<file path="src/rtl/mmio_timer_pkg.sv">
// Shared register offsets, bit positions and the CTRL layout for mmio_timer.
package mmio_timer_pkg;

    localparam logic [2:0] OFF_CTRL    = 3'd0;
    localparam logic [2:0] OFF_COUNT   = 3'd1;
    localparam logic [2:0] OFF_COMPARE = 3'd2;
    localparam logic [2:0] OFF_STATUS  = 3'd3;

    localparam int CTRL_EN_BIT          = 0;
    localparam int CTRL_AUTO_RELOAD_BIT = 1;
    localparam int CTRL_IRQ_EN_BIT      = 2;
    localparam int CTRL_PRESC_LSB       = 8;

    localparam int STATUS_MATCH_BIT = 0;
    localparam int STATUS_OVF_BIT   = 1;

    typedef struct packed {
        logic [7:0] presc;
        logic [4:0] rsvd;
        logic       irq_en;
        logic       auto_reload;
        logic       en;
    } ctrl_t;

    function automatic logic [15:0] status_word(input logic match, input logic ovf);
        logic [15:0] w;
        w = '0;
        w[STATUS_MATCH_BIT] = match;
        w[STATUS_OVF_BIT]   = ovf;
        return w;
    endfunction

endpackage

</file>
<file path="src/rtl/mmio_prescaler.sv">
// Free-running 0..presc divider producing a one-cycle tick while enabled.
module mmio_prescaler #(
    parameter int PRESC_W = 8
) (
    input  logic               clk,
    input  logic               rst_n,
    input  logic               en,
    input  logic               clr,
    input  logic [PRESC_W-1:0] presc,
    output logic               tick
);

    logic [PRESC_W-1:0] cnt_reg;

    assign tick = en && (cnt_reg == presc);

    always_ff @(posedge clk or negedge rst_n) begin
        if (!rst_n) begin
            cnt_reg <= '0;
        end else if (clr) begin
            cnt_reg <= '0;
        end else if (en) begin
            cnt_reg <= tick ? '0 : cnt_reg + 1'b1;
        end
    end

endmodule

</file>
<file path="src/rtl/mmio_timer.sv">
// Memory-mapped prescaled 16-bit timer with compare match and overflow flags.
// Define MMIO_TIMER_IRQ_EN to implement CTRL.IRQ_EN and drive the irq output.
module mmio_timer
    import mmio_timer_pkg::*;
#(
    parameter logic [15:0] BASE_ADDR = 16'hC000,
    parameter int          PRESC_W   = 8
) (
    input  logic        clk,
    input  logic        rst_n,
    input  logic [15:0] addr,
    input  logic [15:0] wdata,
    input  logic        mm_we,
    input  logic        mm_re,
    output logic [15:0] rdata,
    output logic        irq
);

    ctrl_t       ctrl_reg;
    logic [15:0] count_reg, count_next;
    logic [15:0] compare_reg;
    logic        match_reg, match_next;
    logic        ovf_reg, ovf_next;
    logic [15:0] rdata_reg;
    logic [15:0] rd_word;
    logic [7:0]  presc_mask;
    logic        hit, tick;
    logic        wr_ctrl, wr_count, wr_compare, wr_status;
    logic        match_set, ovf_set, reload;
    logic [2:0]  off;

    assign hit        = (addr[15:3] == BASE_ADDR[15:3]);
    assign off        = addr[2:0];
    assign wr_ctrl    = mm_we && hit && (off == OFF_CTRL);
    assign wr_count   = mm_we && hit && (off == OFF_COUNT);
    assign wr_compare = mm_we && hit && (off == OFF_COMPARE);
    assign wr_status  = mm_we && hit && (off == OFF_STATUS);

    // PRESC bits beyond the prescaler width are not stored and read back 0.
    generate
        for (genvar gi = 0; gi < 8; gi++) begin : g_presc_mask
            assign presc_mask[gi] = (gi < PRESC_W);
        end
    endgenerate

    mmio_prescaler #(.PRESC_W(PRESC_W)) u_presc (
        .clk   (clk),
        .rst_n (rst_n),
        .en    (ctrl_reg.en),
        .clr   (wr_ctrl),
        .presc (ctrl_reg.presc[PRESC_W-1:0]),
        .tick  (tick)
    );

    // A CPU write to COUNT discards the tick in the same cycle, flags included.
    always_comb begin
        count_next = count_reg;
        match_set  = 1'b0;
        ovf_set    = 1'b0;
        reload     = 1'b0;
        if (wr_count) begin
            count_next = wdata;
        end else if (tick) begin
            match_set  = (count_reg == compare_reg);
            reload     = match_set && ctrl_reg.auto_reload;
            count_next = reload ? 16'h0000 : count_reg + 16'd1;
            ovf_set    = !reload && (count_reg == 16'hFFFF);
        end
        match_next = (match_reg && !(wr_status && wdata[STATUS_MATCH_BIT])) || match_set;
        ovf_next   = (ovf_reg   && !(wr_status && wdata[STATUS_OVF_BIT]))   || ovf_set;
    end

    always_comb begin
        rd_word = '0;
        case (off)
            OFF_CTRL:    rd_word = ctrl_reg;
            OFF_COUNT:   rd_word = count_reg;
            OFF_COMPARE: rd_word = compare_reg;
            OFF_STATUS:  rd_word = status_word(match_reg, ovf_reg);
            default:     rd_word = '0;
        endcase
    end

    always_ff @(posedge clk or negedge rst_n) begin
        if (!rst_n) begin
            ctrl_reg    <= '0;
            count_reg   <= '0;
            compare_reg <= '0;
            match_reg   <= 1'b0;
            ovf_reg     <= 1'b0;
            rdata_reg   <= '0;
        end else begin
            if (wr_ctrl) begin
                ctrl_reg.en          <= wdata[CTRL_EN_BIT];
                ctrl_reg.auto_reload <= wdata[CTRL_AUTO_RELOAD_BIT];
`ifdef MMIO_TIMER_IRQ_EN
                ctrl_reg.irq_en      <= wdata[CTRL_IRQ_EN_BIT];
`else
                ctrl_reg.irq_en      <= 1'b0;
`endif
                ctrl_reg.presc       <= wdata[CTRL_PRESC_LSB +: 8] & presc_mask;
            end
            if (wr_compare) begin
                compare_reg <= wdata;
            end
            count_reg <= count_next;
            match_reg <= match_next;
            ovf_reg   <= ovf_next;
            rdata_reg <= (mm_re && hit) ? rd_word : 16'h0000;
        end
    end

    assign rdata = rdata_reg;

`ifdef MMIO_TIMER_IRQ_EN
    logic irq_reg;

    always_ff @(posedge clk or negedge rst_n) begin
        if (!rst_n) begin
            irq_reg <= 1'b0;
        end else begin
            irq_reg <= ctrl_reg.irq_en && (match_reg || ovf_reg);
        end
    end

    assign irq = irq_reg;
`else
    assign irq = 1'b0;
`endif

endmodule
</file>
<file path="config.mk">
export PLATFORM = ihp-sg13g2
export DESIGN_NAME = mmio_timer
export DESIGN_NICKNAME = d
export VERILOG_FILES = /design/src/rtl/mmio_timer_pkg.sv /design/src/rtl/mmio_prescaler.sv /design/src/rtl/mmio_timer.sv
export SDC_FILE = /design/constraint.sdc
export NUM_CORES = 1
export LEC_CHECK = 0
export ABC_AREA = 1
export BUFFER_PORTS_ARGS = -buffer_cell sg13g2_buf_2
export CORE_UTILIZATION = 55
export CTS_CLUSTER_DIAMETER = 200
export DETAILED_ROUTE_END_ITERATION = 8
export PLACE_DENSITY = 0.85
export SETUP_SLACK_MARGIN = 0.2
export SLEW_MARGIN = 20
export SYNTH_ARGS = -nofsm -noshare
export SYNTH_HDL_FRONTEND = slang
export SYNTH_SLANG_ARGS = --single-unit
</file>
<file path="constraint.sdc">
create_clock -name clk -period 3.5 [get_ports clk]
set_clock_uncertainty 0.15 [all_clocks]
set_input_delay 0.175 -clock clk [delete_from_list [all_inputs] [get_ports clk]]
set_output_delay 0.175 -clock clk [all_outputs]
set_load 0.02 [all_outputs]
</file>
==> out/results.ini, run 1 <==
[layout]
seq_area_um2=3330
diodes=0
fillers=585
syn_to_final_growth_pct=20.1
layout-drive-gt1-share_pct=14.9
nets=582
stdcell_count=556
multi_input_area_um2=2840
postLayoutCellArea_um2=7890

[logic_synthesis]
muxShareOfSynthArea_pct=1.66
ys_ff_latch=68
ys_seq_area_share_pct=50.7
synth_xor_xnor_area_share_pct=4.42
synth_comb_area_leader=simple AND/OR/NAND/NOR gates
synth_area_um2=6570
synth-warning-count=1
synth_compound_area_share_pct=12.0
synth_nets=479
syn_inst=443
syn_area_per_cell_um2=14.8
synthSimpleGateAreaFrac_pct=25.2
synth.distinct_cells=29

[cts]
cts-root-buf=buf_4
numCtsBuffers=17
cts_tree=done
clkTransAtPathRegs_ns=0.03
htree_levels=4
cts_resized=0
clock_path_buffers=2
clock_latency_ns=0.34
clock-sinks=68

[route]
post_drt_via_cell_ratio=6.21
routedWlPerCell_um=25.1
wl_um=14000
drc=0
ant_nets=0
drt_pass1_iterations=4
num_vias=3455
drt-initial-drc-count=290

[place]
port_buffers=51
dp_hpwl_um=10800
post-place-ws_ns=1.82
placed_cell_area_um2=7130
globalplace.congestion=0.561
placedCellCount=509

[sta]
relSlewSlack_pct=87.2
setup_violations=0
fin_crit_sh_pct=49.4
drv_fanout=1
max_freq_ghz=0.578
drv_slew=0
hold_viol_final=0
period_minus_slack_ns=1.73
layout_setup_ws_ns=1.77
rsz0062_at_grt=no
tightestPinTransition_ns=0.322
tns_ns=0

[worst_setup_path]
crit_buf_inv=2
arrival_ns=1.80
critPathMaxStageDelay_ns=0.21
crit_slowest_cell=dfrbpq_1
cp_max_fo=8
crit_chain=xnor2_1 > nand3_1 > nor3_1 > nand2_1 > nand2_1 > buf_1 > buf_1 > nand4_1 > nand2_1
critPathKind=reg -> reg
cpLargestDelayFamily=simple AND/OR/NAND/NOR gates
crit_top_cell=nand2_1
cp.required_ns=3.57
startpoint_type=flop
worst_setup_path_end_kind=flop

[floorplan]
row_count=28
io_pins=53
die_h_um=144
die_area_um2=20800
fp.dieW_um=144
start_util_pct=57.0
nWellTaps=0
core-area_um2=11500

[grt]
antenna_found_initial=0
grt_max_degree=17
grt-busiest-layer=Metal2
overflow=0
grt_pass1_vias=3461
grt_pass1_wl_um=22300
grt.total_usage_pct=9.35
grt_use_metal2_pct=24.1
use_metal3_pct=14.3
gr-usage-metal4_pct=0.307

[outcome]
run_status=complete, but fails checks
violations=max-fanout violations

[flow_run]
maxCapViolations=0

[pwr]
ir_drop_mv=2.02
p_leak_nw=267
powerDensity_nw_per_um2=212
finalPower_mw=1.67

[worst_hold_path]
hold_class=in -> reg

[cell type report]
cell class / instances / share of cell area, %
multi-input combinational: 309 / 36.0
sequential: 68 / 42.2
clock buffer: 17 / 4.97
tie: 1 / 0.0920
clock inverter: 12 / 0.828
timing repair buffer: 94 / 11.9
inverter: 55 / 3.93
[Yosys cell counts, drive strengths merged]
master  count  area [um2]
nand2      97         708
dfrbpq     68        3330
inv        55         310
nor2       46         352
o21ai      33         299
a21oi      26         236
a22oi      22         239
nand3      20         181
xnor2      15         218
nor3       12         131
buf        10        78.0
nand4      10         109
mux2        6         109
nand2b      6        59.9
xor2        5        72.6
nor2b       4        36.3
nor4        4        54.4
a221oi      1        14.5
and2        1        9.07
nand3b      1        12.7
tielo       1        7.26
[kinds of logic after synthesis]
| family | after synthesis |
|---|---|
| AND/OR/NAND/NOR | 201 |
| multiplexers | 6 |
| AO/OA/AOI/OAI | 82 |
| other | 1 |
| buffers and inverters | 65 |
| XOR/XNOR | 20 |
| flip-flops | 68 |
[placed cells by master, fill, tap and decap left out]
cell           synthesis  layout
nand2b_1               5       5
tielo                  1       1
a221oi_1               1       1
buf_1                  7      25
nor3_1                 9       9
inv_2                  3       3
xor2_1                 5       5
nor4_2                 1       1
buf_2                  3      51
nand4_1               10      10
nor4_1                 3       3
buf_4                  0       1
nor2b_1                4       4
nand3_1               20      20
and2_1                 1       1
nand2_1               96      96
a22oi_1               22      22
xnor2_1               15      15
dfrbpq_1              68      68
nand2b_2               1       1
inv_4                  1       1
inv_1                 51      63
nor2_1                41      41
o21ai_1               33      33
dlygate4sd3_1          0      18
nand3b_1               1       1
nor3_2                 3       3
nor2_2                 5       5
a21oi_1               26      26
nand2_2                1       1
buf_8                  0      16
mux2_1                 6       6
[final timing paths]
kind	start	endpoint	slack, ns	cells past startpoint
setup reg to reg	u_presc.cnt_reg[6]	count_reg[8]	1.77	9
max in group asynchronous	rst_n	rdata[4]	1.92	6
hold reg to reg	u_presc.cnt_reg[7]	u_presc.cnt_reg[7]	0.15	2
hold / removal	addr[2]	rdata[0]	0.02	4
min in group asynchronous	rst_n	rdata[11]	0.22	2
setup / recovery	u_presc.cnt_reg[6]	count_reg[8]	1.77	9
[report_power, final]
group | internal [mW] | switching [mW]
Clock | 0.355 | 0.219
Combinational | 0.0264 | 0.0317
Sequential | 1.04 | 0.000346
[per-stage QoR]
stage,hold WS [ns],util [%]
after floorplan,0.118,-
after global placement,0.133,61.9
after detailed placement,0.144,61.9
after CTS,0.00589,68.4
after global routing,0.0200,68.4
final,0.0240,68.4
[worst register-to-register path, stage by stage (launching register included)]
cell	delay [ns]
dfrbpq_1	0.21
xnor2_1	0.13
nand3_1	0.13
nor3_1	0.11
nand2_1	0.14
nand2_1	0.16
buf_1	0.20
buf_1	0.19
nand4_1	0.15
nand2_1	0.05
[timing repair]
| action | in CTS | in global routing |
|---|---|---|
| endpoints found under the setup margin | 0 | 0 |
| hold buffers | 18 | 0 |
| setup buffers | 0 | 0 |
| endpoints found under the hold margin | 48 | 0 |
[layer usage]
layer	up-vias	wire length [um]
Metal1	1737	-
Metal2	1592	7110
Metal3	122	6250
Metal4	4	594
Metal5	-	23
Power figures use the tool's default switching activity.
==> inputs of run 2 (changes only) <==
- clock period: 3.5 -> 1.8 ns (I/O delays scaled with it)
==> run 2 against run 1 <==
- the run still ends with max-fanout violations unresolved
- maximum frequency up 13%
- cell count up 3.6%
- critical path type unchanged
- setup slack worse by 1.5 ns
- critical endpoint is now count_reg[15]
- combinational power up 110%
- global-route usage up 0.20 points
- via count up 4.5%
- critical path depth up 1
- core utilization up 2.0 points
- first-iteration DRC count up 13%
- die area unchanged
- power up 95%
==> out/results.ini, run 2 (same netlist as run 1, synthesis figures left out) <==
[outcome]
run_status=complete, but fails checks
violations=max-fanout violations

[worst_setup_path]
reg2reg_to=count_reg[15]
ff2ff_setup_slack_ns=0.27
cp_max_fo=7
ff2ff_path_depth=10
rr_startpoint=count_reg[0]
startpoint=count_reg[0]
critPathCapture=count_reg[15]
arrival_ns=1.59
critPathKind=reg -> reg
worst_setup_path_end_kind=flop
startpoint_type=flop
cp.required_ns=1.86

[sta]
relSlewSlack_pct=88.4
rsz0062_at_grt=yes
setup_violations=0
drv_slew=0
tns_ns=0
period_minus_slack_ns=1.53
hold_viol_final=0
tightestPinTransition_ns=0.291
drv_fanout=1
fin_crit_sh_pct=85.0
max_freq_ghz=0.653

[floorplan]
row_count=28
nWellTaps=0
die_h_um=144
io_pins=53
start_util_pct=57.0
die_area_um2=20800
fp.dieW_um=144
core-area_um2=11500

[pwr]
netSwitchingPower_mw=0.495
p_comb_share_pct=3.8
powerDensity_nw_per_um2=403
clkPwrFrac_pct=34.3
p_leak_nw=269
p_int_mw=2.77
ir_drop_mv=5.06
switching_share_pct=15.2
finalPower_mw=3.27
power.share.sequential_pct=62.0

[layout]
final_util_pct=70.3
stdcell_count=576
layout_common_cells=94 x nand2_1, 66 x dfrbpq_1, 63 x inv_1, 54 x buf_2, 41 x nor2_1
nets=602
fillers=511
postLayoutCellArea_um2=8110
layout-drive-gt1-share_pct=15.8
final_common_cell=nand2_1
syn_to_final_growth_pct=23.5
seq_area_um2=3330
multi_input_area_um2=2850
diodes=0

[grt]
grt_max_degree=17
grt_pass1_wl_um=22900
antenna_found_initial=0
overflow=0
grt.total_usage_pct=9.55
grt_pass1_vias=3560

[place]
dp_hpwl_um=11000
port_buffers=51
globalplace.congestion=0.561
placedCellCount=517
placed_cell_area_um2=7200

[worst_hold_path]
hp-start=addr[14]
hold_class=in -> reg

[cts]
htree_levels=4
cts_tree=done
clkTransAtPathRegs_ns=0.03
clock-sinks=68
cts-root-buf=buf_4
numCtsBuffers=17
clock_latency_ns=0.33
clock_path_buffers=2

[route]
drt-initial-drc-count=327
routedWlPerCell_um=25.2
ant_nets=0
wl_metal3_um=6180
drt_pass1_iterations=4
post_drt_via_cell_ratio=6.27
wl_metal4_um=1220
wl_um=14500
drt-metal2-wl_um=7040
drc=0
num_vias=3610

[flow_run]
maxCapViolations=0

run 2: layer usage:
layer	vias up	track usage [%]	share of wire, %
Metal4	8	1.05	8.4
Metal2	1623	24.2	48
Metal1	1779	-	-
Metal3	200	14.3	43
Metal5	-	0	0.53
run 2: metrics by stage:
step,worst slack (ns),hold WS [ns]
2_1_floorplan,0.499,0.0370
6_report,0.269,0.0348
5_1_grt,0.147,0.0453
4_1_cts,0.223,0.0173
3_5_place_dp,0.213,0.129
3_3_place_gp,0.311,0.118
run 2: area by class of cell:
class | count | share of cell area, %
Tie cell | 1 | 0.0895
Timing Repair Buffer | 114 | 14.2
Clock inverter | 12 | 0.805
Multi-Input combinational cell | 309 | 35.2
Clock buffer | 17 | 4.83
Inverter | 55 | 3.82
Sequential cell | 68 | 41.1
run 2: timing repair:
action                                 CTS  global route
endpoints found under the hold margin   55             0
setup buffers                            0             5
pin swaps                                0             4
hold buffers                            25             0
setup endpoints to repair                1            12
gates resized for setup                  1             6
run 2: critical path, cell delays in order, from the launching register on:
cell,delay [ns]
dfrbpq_2,0.24
nand2_1,0.09
nor2b_1,0.07
nand3_1,0.17
nor3_2,0.17
nand3_1,0.17
nor2b_2,0.10
nand2_1,0.08
nand2_1,0.05
nand3_1,0.07
nand2_1,0.05
run 2: power by group through the flow:
stage	Clock [mW]	Sequential [mW]	Combinational [mW]
global placement	0	2.05	0.0860
floorplan	0	2.05	0.0237
detailed placement	0	2.05	0.0901
finish	1.12	2.02	0.123
global route	1.19	2.02	0.133
CTS	1.13	2.02	0.121
run 2: worst min-delay path by stage:
| stage | depth (start not counted) | slack [ns] | to |
|---|---|---|---|
| detailed placement | 3 | 0.13 | count_reg[12] |
| finish | 5 | 0.03 | rdata[11] |
| global placement | 3 | 0.12 | count_reg[10] |
| CTS | 5 | 0.02 | rdata[11] |
| global route | 5 | 0.05 | rdata[11] |
| floorplan | 0 | 0.04 | compare_reg[0] |
